**config.mk**
```make
export PLATFORM = asap7
export DESIGN_NAME = traffic_phase_ctrl
export DESIGN_NICKNAME = d
export VERILOG_FILES = /design/src/rtl/traffic_pkg.sv /design/src/rtl/tick_prescaler.sv /design/src/rtl/traffic_phase_ctrl.sv
export SDC_FILE = /design/constraint.sdc
export NUM_CORES = 1
export LEC_CHECK = 0
export BUFFER_PORTS_ARGS = -buffer_cell BUFx2_ASAP7_75t_R
export CORE_AREA = 1 1 6.5 6.7
export CORNER = WC
export DETAILED_ROUTE_END_ITERATION = 10
export DIE_AREA = 0 0 7.5 7.7
export PLACE_DENSITY = 0.77
export SYNTH_ARGS = -nofsm -noshare
export SYNTH_HDL_FRONTEND = slang
export SYNTH_SLANG_ARGS = --single-unit
```
**constraint.sdc**
```tcl
# times in ps, capacitances in fF
create_clock -name clk -period 650 [get_ports clk]
set_input_delay 0 -clock clk [delete_from_list [all_inputs] [get_ports clk]]
set_output_delay 0 -clock clk [all_outputs]
set_load 2 [all_outputs]
```
**src/rtl/traffic_pkg.sv**
```systemverilog
`default_nettype none
// ============================================================================
// Module   : traffic_pkg
// Brief    : Shared state encoding, direction constants and default timing
//            for the intersection phase controller.
// Revision : 1.0 - initial release
// ============================================================================
package traffic_pkg;

    // 3-bit binary state encoding
    localparam logic [2:0] ST_NS_GREEN     = 3'd0;
    localparam logic [2:0] ST_NS_YELLOW    = 3'd1;
    localparam logic [2:0] ST_RED_AFTER_NS = 3'd2;
    localparam logic [2:0] ST_EW_GREEN     = 3'd3;
    localparam logic [2:0] ST_EW_YELLOW    = 3'd4;
    localparam logic [2:0] ST_RED_AFTER_EW = 3'd5;
    localparam logic [2:0] ST_PED_WALK     = 3'd6;

    typedef enum logic [2:0] {
        NS_GREEN     = ST_NS_GREEN,
        NS_YELLOW    = ST_NS_YELLOW,
        RED_AFTER_NS = ST_RED_AFTER_NS,
        EW_GREEN     = ST_EW_GREEN,
        EW_YELLOW    = ST_EW_YELLOW,
        RED_AFTER_EW = ST_RED_AFTER_EW,
        PED_WALK     = ST_PED_WALK
    } state_e;

    // Green direction owed after a pedestrian walk
    localparam logic DIR_NS = 1'b0;
    localparam logic DIR_EW = 1'b1;

    // Default timing (clock cycles per tick, then durations in ticks)
    localparam int DEF_TICK_DIV  = 20;
    localparam int DEF_GREEN_MIN = 3;
    localparam int DEF_GREEN_MAX = 10;
    localparam int DEF_YELLOW_T  = 2;
    localparam int DEF_ALLRED_T  = 1;
    localparam int DEF_WALK_T    = 4;

endpackage
`default_nettype wire

```
**src/rtl/tick_prescaler.sv**
```systemverilog
`default_nettype none
// ============================================================================
// Module   : tick_prescaler
// Brief    : Free-running divider producing a one-cycle strobe every
//            TICK_DIV clock cycles (strobe in the last count of the period).
// Revision : 1.0 - initial release
// ============================================================================
module tick_prescaler #(
    parameter int TICK_DIV = 20
) (
    input  logic clk,
    input  logic rst_n,
    output logic tick
);

    localparam int            CW     = (TICK_DIV > 1) ? $clog2(TICK_DIV) : 1;
    localparam logic [CW-1:0] C_LAST = CW'(TICK_DIV - 1);

    logic [CW-1:0] div_cnt_q;
    logic [CW-1:0] div_cnt_d;

    // Count 0..TICK_DIV-1 and wrap
    always_comb begin
        div_cnt_d = div_cnt_q + CW'(1);
        if (div_cnt_q == C_LAST) begin
            div_cnt_d = '0;
        end
    end

    // Divider register
    always_ff @(posedge clk or negedge rst_n) begin
        if (!rst_n) begin
            div_cnt_q <= '0;
        end else begin
            div_cnt_q <= div_cnt_d;
        end
    end

    assign tick = (div_cnt_q == C_LAST);

endmodule
`default_nettype wire

```
**src/rtl/traffic_phase_ctrl.sv**
```systemverilog
`default_nettype none
// ============================================================================
// Module   : traffic_phase_ctrl
// Brief    : Actuated two-way intersection controller with pedestrian walk
//            phase. Moore lamp decode from the phase state register.
// Revision : 1.0 - initial release
// ============================================================================
module traffic_phase_ctrl
    import traffic_pkg::*;
#(
    parameter int TICK_DIV  = DEF_TICK_DIV,
    parameter int GREEN_MIN = DEF_GREEN_MIN,
    parameter int GREEN_MAX = DEF_GREEN_MAX,
    parameter int YELLOW_T  = DEF_YELLOW_T,
    parameter int ALLRED_T  = DEF_ALLRED_T,
    parameter int WALK_T    = DEF_WALK_T
) (
    input  logic clk,
    input  logic rst_n,
    input  logic ns_car,
    input  logic ew_car,
    input  logic ped_req,
    output logic tick,
    output logic ns_g,
    output logic ns_y,
    output logic ns_r,
    output logic ew_g,
    output logic ew_y,
    output logic ew_r,
    output logic walk,
    output logic ped_pending
);

    localparam int            EW      = $clog2(GREEN_MAX + 1);
    localparam logic [EW:0]   C_GMIN  = (EW+1)'(GREEN_MIN);
    localparam logic [EW:0]   C_GMAX  = (EW+1)'(GREEN_MAX);
    localparam logic [EW:0]   C_YEL   = (EW+1)'(YELLOW_T);
    localparam logic [EW:0]   C_AR    = (EW+1)'(ALLRED_T);
    localparam logic [EW:0]   C_WALK  = (EW+1)'(WALK_T);

    state_e        state_q, state_d;
    logic [EW-1:0] elapsed_q, elapsed_d;
    logic          next_dir_q, next_dir_d;
    logic          ped_pending_q, ped_pending_d;
    logic          enter_walk;
    logic [EW:0]   e_val;
    logic [EW-1:0] elapsed_inc;

    tick_prescaler #(
        .TICK_DIV (TICK_DIV)
    ) u_prescaler (
        .clk   (clk),
        .rst_n (rst_n),
        .tick  (tick)
    );

    // e is the tick count this state will have reached after the current tick;
    // the stored count saturates at all-ones instead of wrapping.
    assign e_val       = {1'b0, elapsed_q} + (EW+1)'(1);
    assign elapsed_inc = (elapsed_q == {EW{1'b1}}) ? elapsed_q : e_val[EW-1:0];

    // Next-state, phase timer and walk-direction logic (advances only on tick)
    always_comb begin
        state_d    = state_q;
        elapsed_d  = elapsed_q;
        next_dir_d = next_dir_q;
        enter_walk = 1'b0;
        if (tick) begin
            elapsed_d = elapsed_inc;
            case (state_q)
                NS_GREEN: begin
                    if ((e_val >= C_GMAX) ||
                        ((e_val >= C_GMIN) && (ew_car || ped_pending_q))) begin
                        state_d = NS_YELLOW;
                    end
                end
                NS_YELLOW: begin
                    if (e_val == C_YEL) state_d = RED_AFTER_NS;
                end
                RED_AFTER_NS: begin
                    if (e_val == C_AR) begin
                        if (ped_pending_q) begin
                            state_d    = PED_WALK;
                            next_dir_d = DIR_EW;
                            enter_walk = 1'b1;
                        end else begin
                            state_d = EW_GREEN;
                        end
                    end
                end
                EW_GREEN: begin
                    if ((e_val >= C_GMAX) ||
                        ((e_val >= C_GMIN) && (ns_car || ped_pending_q))) begin
                        state_d = EW_YELLOW;
                    end
                end
                EW_YELLOW: begin
                    if (e_val == C_YEL) state_d = RED_AFTER_EW;
                end
                RED_AFTER_EW: begin
                    if (e_val == C_AR) begin
                        if (ped_pending_q) begin
                            state_d    = PED_WALK;
                            next_dir_d = DIR_NS;
                            enter_walk = 1'b1;
                        end else begin
                            state_d = NS_GREEN;
                        end
                    end
                end
                PED_WALK: begin
                    if (e_val == C_WALK) begin
                        state_d = (next_dir_q == DIR_EW) ? EW_GREEN : NS_GREEN;
                    end
                end
                default: state_d = RED_AFTER_EW;
            endcase
            if (state_d != state_q) begin
                elapsed_d = '0;
            end
        end
    end

    // Pedestrian latch: any press outside the walk sets it, entering the walk
    // clears it and takes priority over a same-edge press
    always_comb begin
        ped_pending_d = ped_pending_q | (ped_req && (state_q != PED_WALK));
        if (enter_walk) begin
            ped_pending_d = 1'b0;
        end
    end

    // State, timer, direction and pedestrian registers
    always_ff @(posedge clk or negedge rst_n) begin
        if (!rst_n) begin
            state_q       <= RED_AFTER_EW;
            elapsed_q     <= '0;
            next_dir_q    <= DIR_NS;
            ped_pending_q <= 1'b0;
        end else begin
            state_q       <= state_d;
            elapsed_q     <= elapsed_d;
            next_dir_q    <= next_dir_d;
            ped_pending_q <= ped_pending_d;
        end
    end

    // Moore lamp decode: exactly one lamp per head, walk only with both red
    always_comb begin
        ns_g = 1'b0;
        ns_y = 1'b0;
        ns_r = 1'b1;
        ew_g = 1'b0;
        ew_y = 1'b0;
        ew_r = 1'b1;
        walk = 1'b0;
        case (state_q)
            NS_GREEN:  begin ns_g = 1'b1; ns_r = 1'b0; end
            NS_YELLOW: begin ns_y = 1'b1; ns_r = 1'b0; end
            EW_GREEN:  begin ew_g = 1'b1; ew_r = 1'b0; end
            EW_YELLOW: begin ew_y = 1'b1; ew_r = 1'b0; end
            PED_WALK:  walk = 1'b1;
            default:   ;
        endcase
    end

    assign ped_pending = ped_pending_q;

endmodule
`default_nettype wire

```
==> impl_metrics.json, run 1 <==
{
  "cts_setup_buffers": 0,
  "postPlaceCellArea_sq_um": 18.17,
  "insertedDiodeCount": 0,
  "numCtsBuffers": 3,
  "htreeDepth": 1,
  "io-pin-count": 14,
  "cp_cell_sequence": "BUFx2 -> OR3x1 -> INVx2 -> OA21x2 -> OR2x2 -> AO221x1 -> XNOR2x1 -> AO32x1",
  "syn2layout_area_growth_pct": 15.03,
  "start_util": 0.5564,
  "grt_max_degree": 15,
  "fin_crit_sh": 0.7656,
  "wl_m2_um": 111,
  "fin_area_sq_um": 18.85,
  "postRouteWirelength_um": 311,
  "outcome": "completed",
  "rows": 20,
  "final.setup_skew_ps": 4.960,
  "wl_m3_um": 160,
  "arrival_ps": 532,
  "seqPwrFrac": 0.465,
  "drive_above_1_share": 0.2785,
  "comb_power_share": 0.060,
  "fin_crit_ps": 497.6,
  "synthesis.area_sq_um": 16.39,
  "multi_input_area_sq_um": 9.185,
  "dr.first_iter.drc_count": 16,
  "post-route-util": 0.6401,
  "maxSlewViolCount": 0,
  "core-area_sq_um": 29.45,
  "nets": 164,
  "dr_total_vias": 1321,
  "rsz0062_at_grt": "no",
  "grt_usage": 0.06787,
  "ir_drop_mv": 1.243,
  "tns_ps": 0,
  "num-fill-cells": 176,
  "ys_ff_latch": 14,
  "regArea_sq_um": 5.307,
  "crit_type": "reg2reg",
  "die_y_um": 7.700,
  "end_kind": "flop",
  "postSynthCellCount": 134,
  "ys_seq_area_frac": 0.3238,
  "wl_per_cell_um": 1.571,
  "grt_pass1_vias": 1131,
  "final_hold_viol_count": 0,
  "grt_pass1_wl_um": 520,
  "fmax_mhz": 2010,
  "critPathMaxFanout": 8,
  "swShare": 0.2468,
  "final_cell_mix": "22 x BUFx2, 17 x INVx1, 14 x AND3x1, 14 x DFFASRHQNx1, 14 x TIEHIx1",
  "cpPeakStageDelay_ps": 125,
  "firstDrtPassIters": 2,
  "overflow": 0,
  "gp_congestion": 0.4862,
  "slew_headroom": 0.4828,
  "clockBufferDepth": 2,
  "power_frac_clock": 0.474,
  "holdCritPathClass": "in2async",
  "clk_pin_slew_ps": 38,
  "power_leakage_nw": 229.7,
  "slowest_stage": "DFFASRHQNx1",
  "max_cap_viol_count": 0,
  "die-area_sq_um": 57.75,
  "setup_viol": 0,
  "port_buffers": 13,
  "synthFlopType": "DFFASRHQNx1",
  "start_kind": "flop",
  "cts.sinks": 14,
  "die_x_um": 7.500,
  "ant_nets": 0,
  "drc": 0,
  "synth_warnings": 1,
  "cts_resized": 0,
  "clk_latency_ps": 62,
  "layout_commonest_cell": "BUFx2",
  "cts_root_buffer": "BUFx2",
  "switching_power_uw": 7.228,
  "vias_per_cell": 6.672,
  "pwr_density_cell_nw_per_um2": 1554,
  "dp.final_hpwl_um": 230.2,
  "syn_area_per_cell_sq_um": 0.1223,
  "wl_m4_um": 30,
  "worstPathRequired_ps": 684,
  "internal_power_uw": 21.83,
  "cts_tree": "built",
  "synth_cell_types": 33,
  "synthArstFlopShare": 1.000,
  "tightest_slew_ps": 165.5
}
## final cells by class
| cell class | count | share of cell area |
|---|---|---|
| multi-input cells | 89 | 0.4872 |
| inverters | 18 | 0.04254 |
| repair buffers | 19 | 0.07347 |
| clock buffers | 4 | 0.02088 |
| flip-flops and latches | 14 | 0.2815 |
| well taps | 40 | 0.06187 |
| tie cells | 14 | 0.03248 |
## worst max-delay path: cells and delay by family (launching register included)
family,cells,cell delay [ps]
AO/OA/AOI/OAI,3,125
flip-flops,1,125
AND/OR/NAND/NOR,2,89
buffers and inverters,2,84
XOR/XNOR,1,44
## synth_stat cells (all sizes together) (2+ instances only)
master / number / share of area
AO22: 3 / 0.025
BUF: 12 / 0.064
AOI21: 2 / 0.014
AO21: 9 / 0.048
OR3: 5 / 0.027
OR2: 3 / 0.016
AND3: 14 / 0.075
OAI21: 3 / 0.021
AO32: 3 / 0.021
AND4: 6 / 0.038
NOR2: 7 / 0.037
NAND2: 6 / 0.032
INV: 18 / 0.049
OR4: 4 / 0.025
DFFASRHQN: 14 / 0.32
OR5: 3 / 0.021
XNOR2: 2 / 0.020
AND2: 5 / 0.030
OA21: 7 / 0.044
AND5: 2 / 0.014
## stage by stage
step           setup WS [ps]  instances  hold slack [ps]  total power [mW]
2_1_floorplan          174.7        147           -42.84           0.01476
3_3_place_gp           159.0        190            16.87           0.01545
3_5_place_dp           154.7        190            18.72           0.01548
4_1_cts                151.1        198            9.195           0.02953
5_1_grt                137.1        198            13.32           0.03013
6_report               152.4        198            9.271           0.02929
## power by group through the flow
stage	combinational, mW	clock [mW]	sequential, mW
4_1_cts	0.00175	0.0142	0.0136
3_3_place_gp	0.00141	0	0.0140
5_1_grt	0.00193	0.0146	0.0136
3_5_place_dp	0.00144	0	0.0140
6_report	0.00177	0.0139	0.0136
2_1_floorplan	0.000715	0	0.0140
## cells by family after synthesis
kind of cell,after synthesis,synth area share
other,1,0.002669
AOI/OAI and AO/OA,31,0.2144
buffers and inverters,30,0.1130
xor gates and xnor gates,3,0.03025
DFF,14,0.3238
and+or+nand+nor,55,0.3158
## routing by layer
metal,GRT usage,part of all wire,vias up
M7,0,0,-
M6,0,0,0
M5,0.02000,0.026,0
M4,0.01908,0.096,14
M3,0.1381,0.51,87
M2,0.1528,0.36,716
M1,-,-,504
## state kept, by name, summed over array words and instances (netlist names)
signal and count:
ped_pending 1, state_q 3, elapsed_q 4, u_prescaler.div_cnt_q 5
next_dir_q 1
## worst paths after layout
kind	startpoint	end	slack, ps	cells past startpoint
max	state_q[1]$_DFFE_PN0P_	elapsed_q[1]$_DFFE_PN0P_	152	8
min	rst_n	elapsed_q[0]$_DFFE_PN0P_	9	4
max reg2reg	state_q[1]$_DFFE_PN0P_	elapsed_q[1]$_DFFE_PN0P_	152	8
min reg2reg	u_prescaler.div_cnt_q[2]$_DFF_PN0_	u_prescaler.div_cnt_q[4]$_DFF_PN0_	81	1
max in group asynchronous	rst_n	state_q[0]$_DFFE_PN1P_	578	4
min in group clk	ped_req	ped_pending$_DFF_PN0_	16	5
## repair_timing
item,CTS,global route
hold buffers,4,0
endpoints found under the hold margin,15,0
endpoints found under the setup margin,0,0
Note: power is estimated with default switching activity, not from simulation.
==> inputs of run 2 (changes only) <==
--- a/config.mk
+++ b/config.mk
@@ -6,11 +6,11 @@
 export NUM_CORES = 1
 export LEC_CHECK = 0
 export BUFFER_PORTS_ARGS = -buffer_cell BUFx2_ASAP7_75t_R
-export CORE_AREA = 1 1 6.5 6.7
+export CORE_AREA = 1 1 6.8 7
 export CORNER = WC
 export DETAILED_ROUTE_END_ITERATION = 10
-export DIE_AREA = 0 0 7.5 7.7
-export PLACE_DENSITY = 0.77
+export DIE_AREA = 0 0 7.8 8
+export PLACE_DENSITY = 0.74
 export SYNTH_ARGS = -nofsm -noshare
 export SYNTH_HDL_FRONTEND = slang
 export SYNTH_SLANG_ARGS = --single-unit
==> constraint.sdc (replaced) <==
# times in ps, capacitances in fF
create_clock -name clk -period 406 [get_ports clk]
set_input_delay 0 -clock clk [delete_from_list [all_inputs] [get_ports clk]]
set_output_delay 0 -clock clk [all_outputs]
set_load 2 [all_outputs]
==> run 2 against run 1 <==
Sequential power increased by 60%. Total power increased by 59%. Critical endpoint is now elapsed_q[2]$_DFFE_PN0P_. Critical path depth decreased by 1. The run now ends with negative setup slack unresolved. Largest cell class unchanged. Sequential share of layout area decreased by 4.8 points.
==> impl_metrics.json, run 2 (same netlist as run 1, synthesis figures left out) <==
{
  "fmax_mhz": 2219,
  "insertedDiodeCount": 0,
  "cts.sinks": 14,
  "end_kind": "flop",
  "wl_per_cell_um": 1.484,
  "grt_pass1_wl_um": 607,
  "firstDrtPassIters": 2,
  "ir_drop_mv": 2.348,
  "r2r_setup_slack_ps": -45,
  "slew_headroom": 0.6881,
  "final_hold_viol_count": 0,
  "fin_crit_sh": 1.110,
  "arrival_ps": 490,
  "rsz0062_at_grt": "yes",
  "holdCritPathClass": "in2async",
  "violations": "negative setup slack",
  "max_cap_viol_count": 0,
  "regArea_sq_um": 5.307,
  "overflow": 0,
  "crit_type": "reg2reg",
  "tns_ps": -236.3,
  "ant_nets": 0,
  "io-pin-count": 14,
  "largest_register": "u_prescaler.div_cnt_q",
  "die_y_um": 8,
  "gp_congestion": 0.5065,
  "die_x_um": 7.800,
  "maxSlewViolCount": 0,
  "fin_crit_ps": 450.6,
  "fin_cells": 246,
  "grt_pass1_vias": 1398,
  "start_util": 0.5049,
  "setup_viol": 6,
  "grt_max_degree": 15,
  "grt_usage": 0.07334,
  "dpl.cell_count": 229,
  "num-fill-cells": 159,
  "htreeDepth": 1,
  "tightest_slew_ps": 99.81,
  "nets": 210,
  "syn2layout_area_growth_pct": 38.79,
  "dp.final_hpwl_um": 284.2,
  "clk_latency_ps": 61,
  "core-area_sq_um": 32.46,
  "reg2reg_to": "elapsed_q[2]$_DFFE_PN0P_",
  "pwr_density_cell_nw_per_um2": 2048,
  "vias_per_cell": 6.171,
  "dr.first_iter.drc_count": 38,
  "worst_slack_ps": -44.61,
  "drive_above_1_share": 0.4657,
  "outcome": "complete, but fails checks",
  "multi_input_area_sq_um": 9.360,
  "die-area_sq_um": 62.40,
  "start_kind": "flop",
  "final.setup_skew_ps": 5.250,
  "post-route-util": 0.7008,
  "critPathMaxFanout": 4,
  "cts_root_buffer": "BUFx2",
  "clockBufferDepth": 2,
  "worstPathRequired_ps": 445,
  "layout_commonest_cell": "BUFx2",
  "timing.rr.start": "elapsed_q[3]$_DFFE_PN0P_",
  "dr_total_vias": 1518,
  "largest_reg_flops": 5,
  "numCtsBuffers": 3,
  "port_buffers": 13,
  "cts_tree": "built",
  "rows": 21,
  "postRouteWirelength_um": 365,
  "clk_pin_slew_ps": 38,
  "power_leakage_nw": 335.9,
  "drc": 0,
  "largest_registers": "u_prescaler.div_cnt_q (5), elapsed_q (4), state_q (3)",
  "final_cell_mix": "58 x BUFx2, 14 x INVx1, 14 x DFFASRHQNx1, 14 x TIEHIx1, 13 x AND3x1",
  "reg2reg_depth": 7,
  "power_uw": 46.58
}
-- run 2: per-stage QoR --
step / cell area, sq um / setup slack (ps) / hold slack, ps
6_report: 22.74 / -44.61 / 7.209
3_5_place_dp: 21.14 / -51.86 / 17.52
2_1_floorplan: 16.99 / -54.01 / -42.84
4_1_cts: 22.26 / -40.97 / 7.348
5_1_grt: 22.74 / -54.79 / 7.566
3_3_place_gp: 21.14 / -46.58 / 17.13
-- run 2: layer usage --
metal | global-route usage | routed length [um] | up-vias
M1 | - | - | 597
M2 | 0.1651 | 126 | 808
M3 | 0.1557 | 197 | 97
M4 | 0.01897 | 33 | 16
M5 | 0.01656 | 7 | 0
M6 | 0 | 0 | 0
M7 | 0 | 0 | -
-- run 2: worst max path at each step --
stage	from	endpoint	slack [ps]	cells past startpoint
final	elapsed_q[3]$_DFFE_PN0P_	elapsed_q[2]$_DFFE_PN0P_	-45	7
after floorplan	state_q[2]$_DFFE_PN1P_	elapsed_q[1]$_DFFE_PN0P_	-54	9
after detailed placement	elapsed_q[2]$_DFFE_PN0P_	elapsed_q[1]$_DFFE_PN0P_	-52	7
after global placement	elapsed_q[2]$_DFFE_PN0P_	elapsed_q[1]$_DFFE_PN0P_	-47	7
after global routing	elapsed_q[3]$_DFFE_PN0P_	elapsed_q[2]$_DFFE_PN0P_	-55	7
after CTS	elapsed_q[2]$_DFFE_PN0P_	elapsed_q[1]$_DFFE_PN0P_	-41	7
-- run 2: where the power goes --
part           switching, mW  total, mW  internal (mW)
sequential                 0     0.0218         0.0218
clock                0.00962     0.0220         0.0124
combinational        0.00167    0.00280       0.000834
total                 0.0113     0.0466         0.0350
-- run 2: final cells by class --
cell class | instances | area share
multi-input combinational | 89 | 0.4115
sequential | 14 | 0.2333
timing repair buffer | 65 | 0.2199
tap | 42 | 0.05385
inverter | 18 | 0.03718
tie | 14 | 0.02692
clock buffer | 4 | 0.01731
-- run 2: critical path: stages, from the launching register on --
cell and delay [ps]:
DFFASRHQNx1 119, AND2x4 46, AO32x1 50, OA21x2 42, OR2x2 39, AO221x1 57
XNOR2x1 33, AO22x1 42
-- run 2: timing repair --
| action | CTS | global route |
|---|---|---|
| endpoints found under the hold margin | 15 | 0 |
| pin swaps | 1 | 6 |
| cloned | 0 | 0 |
| setup endpoints to repair | 6 | 8 |
| resized for setup | 4 | 3 |
| setup buffers | 5 | 4 |
| hold buffers | 4 | 0 |
==> inputs of run 3 (changes only) <==
--- a/config.mk
+++ b/config.mk
@@ -5,12 +5,13 @@
 export SDC_FILE = /design/constraint.sdc
 export NUM_CORES = 1
 export LEC_CHECK = 0
-export BUFFER_PORTS_ARGS = -buffer_cell BUFx2_ASAP7_75t_R
+export BUFFER_PORTS_ARGS = -buffer_cell BUFx3_ASAP7_75t_R
 export CORE_AREA = 1 1 6.8 7
 export CORNER = WC
 export DETAILED_ROUTE_END_ITERATION = 10
 export DIE_AREA = 0 0 7.8 8
 export PLACE_DENSITY = 0.74
+export SKIP_LAST_GASP = 1
 export SYNTH_ARGS = -nofsm -noshare
 export SYNTH_HDL_FRONTEND = slang
 export SYNTH_SLANG_ARGS = --single-unit
==> run 3 against run 2 <==
The flow still finishes with violations (negative setup slack). First-iteration DRC count down 29%. Worst setup slack lost 9.5 ps. Design area fell by 1.3%. Flip-flop and latch count unchanged. Die area is the same. Clock power barely moved. Hold slack got worse by 3.1 ps. Maximum frequency down 2.1%. Clock-buffer cell count unchanged. Core utilization down 0.94 points. Critical path type unchanged. Critical endpoint unchanged.
==> impl_metrics.json, run 3 (same netlist as run 1, synthesis figures left out) <==
{
  "end_kind": "flop",
  "postRouteWirelength_um": 361,
  "die-area_sq_um": 62.40,
  "max_cap_viol_count": 0,
  "port_buffers": 13,
  "wl_m2_um": 135,
  "tightest_slew_ps": 97.88,
  "cts_root_buffer": "BUFx2",
  "worstPathRequired_ps": 446,
  "fin_crit_sh": 1.133,
  "fin_crit_ps": 460.2,
  "die_x_um": 7.800,
  "holdCritPathClass": "in2async",
  "power_frac_clock": 0.471,
  "largest_registers": "u_prescaler.div_cnt_q (5), elapsed_q (4), state_q (3)",
  "power_uw": 46.86,
  "seqPwrFrac": 0.465,
  "setup_viol": 6,
  "grt_usage": 0.07308,
  "grt_pass1_wl_um": 610,
  "crit_type": "reg2reg",
  "final_cell_mix": "41 x BUFx2, 19 x BUFx3, 15 x INVx1",
  "timing.hold.ws_ps": 4.118,
  "nets": 205,
  "dr.first_iter.drc_count": 27,
  "rsz0062_at_grt": "yes",
  "drive_above_1_share": 0.4422,
  "arrival_ps": 500,
  "io-pin-count": 14,
  "dp.final_hpwl_um": 289,
  "swShare": 0.2429,
  "pwr_density_cell_nw_per_um2": 2088,
  "start_util": 0.5049,
  "clk_pin_slew_ps": 39,
  "maxSlewViolCount": 0,
  "outcome": "complete, but fails checks",
  "firstDrtPassIters": 3,
  "power_leakage_nw": 336.7,
  "internal_power_uw": 35.14,
  "tns_ps": -259.6,
  "largest_reg_flops": 5,
  "critPathMaxFanout": 5,
  "clk_latency_ps": 62,
  "fmax_mhz": 2173,
  "dp_slack_ps": -52.25,
  "grt_max_degree": 15,
  "cts_tree": "built",
  "comb_power_share": 0.064,
  "final_hold_viol_count": 0,
  "violations": "negative setup slack",
  "drc": 0,
  "ant_nets": 0,
  "insertedDiodeCount": 0,
  "largest_register": "u_prescaler.div_cnt_q",
  "wl_m4_um": 23,
  "syn2layout_area_growth_pct": 36.92,
  "wl_m3_um": 195,
  "htreeDepth": 1,
  "ir_drop_mv": 2.761,
  "grt_pass1_vias": 1400,
  "cts.sinks": 14,
  "overflow": 0,
  "worst_slack_ps": -54.16,
  "switching_power_uw": 11.38,
  "rows": 21,
  "die_y_um": 8,
  "gp_congestion": 0.5081,
  "clockBufferDepth": 2,
  "core-area_sq_um": 32.46,
  "slew_headroom": 0.6941,
  "vias_per_cell": 6.137,
  "wl_per_cell_um": 1.498,
  "dr_total_vias": 1479,
  "numCtsBuffers": 3,
  "layout_commonest_cell": "BUFx2",
  "final.setup_skew_ps": 6.046,
  "start_kind": "flop"
}
==> run 3: cell types whose count changed in the layout (fill, tap and decap cells not counted), sizes merged <==
cell,before,now
BUF,69,64
==> run 3: path summary, 6_finish.rpt <==
path	from	end	slack, ps	cells after the start
worst max-delay path	elapsed_q[3]$_DFFE_PN0P_	elapsed_q[2]$_DFFE_PN0P_	-54	7
worst min-delay path	rst_n	elapsed_q[2]$_DFFE_PN0P_	4	4
max in group asynchronous	rst_n	state_q[0]$_DFFE_PN1P_	336	4
min in group clk	ped_req	ped_pending$_DFF_PN0_	17	5
worst min register to register	next_dir_q$_DFFE_PN0P_	next_dir_q$_DFFE_PN0P_	88	1
worst max register to register	elapsed_q[3]$_DFFE_PN0P_	elapsed_q[2]$_DFFE_PN0P_	-54	7
==> run 3: worst max-delay path: stages (launching register included) <==
cell	delay, ps
DFFASRHQNx1	120
BUFx3	49
AO32x1	52
OA21x2	42
OR2x2	39
AO221x1	58
XNOR2x1	34
AO22x1	43
==> run 3: metal layers <==
| layer | global-route usage | up-vias | part of all wire |
|---|---|---|---|
| M7 | 0 | - | 0 |
| M6 | 0 | 0 | 0 |
| M5 | 0.01391 | 0 | 0.019 |
| M4 | 0.02168 | 14 | 0.064 |
| M3 | 0.1547 | 79 | 0.54 |
| M2 | 0.1648 | 799 | 0.37 |
| M1 | - | 587 | - |
==> run 3: stage by stage <==
stage | cells | utilization | area [sq um]
finish | 241 | 0.6914 | 22.44
global route | 241 | 0.6914 | 22.44
CTS | 240 | 0.6860 | 22.26
detailed placement | 229 | 0.6572 | 21.33
global placement | 229 | 0.6572 | 21.33
floorplan | 147 | - | 16.99
==> run 3: final cells by class <==
cell class | count | area, sq um
Multi-Input combinational cell | 89 | 9.200
Inverter | 18 | 0.8311
Tap cell | 42 | 1.225
Fill cell | 196 | 10.02
Clock buffer | 4 | 0.3937
Tie cell | 14 | 0.6124
Sequential cell | 14 | 5.307
Timing Repair Buffer | 60 | 4.870
==> run 3: power by group through the flow <==
stage / Combinational, mW / Sequential, mW / Clock (mW)
2_1_floorplan: 0.00103 / 0.0225 / 0
3_3_place_gp: 0.00242 / 0.0225 / 0
3_5_place_dp: 0.00245 / 0.0225 / 0
4_1_cts: 0.00295 / 0.0218 / 0.0224
5_1_grt: 0.00322 / 0.0218 / 0.0232
6_report: 0.00300 / 0.0218 / 0.0220
==> run 3: repair_timing <==
item	4_1_cts	5_1_grt
cloned	0	0
setup buffers	3	2
resized for setup	1	4
endpoints found under the hold margin	15	0
hold buffers	4	0
pin swaps	0	5
endpoints found under the setup margin	6	8
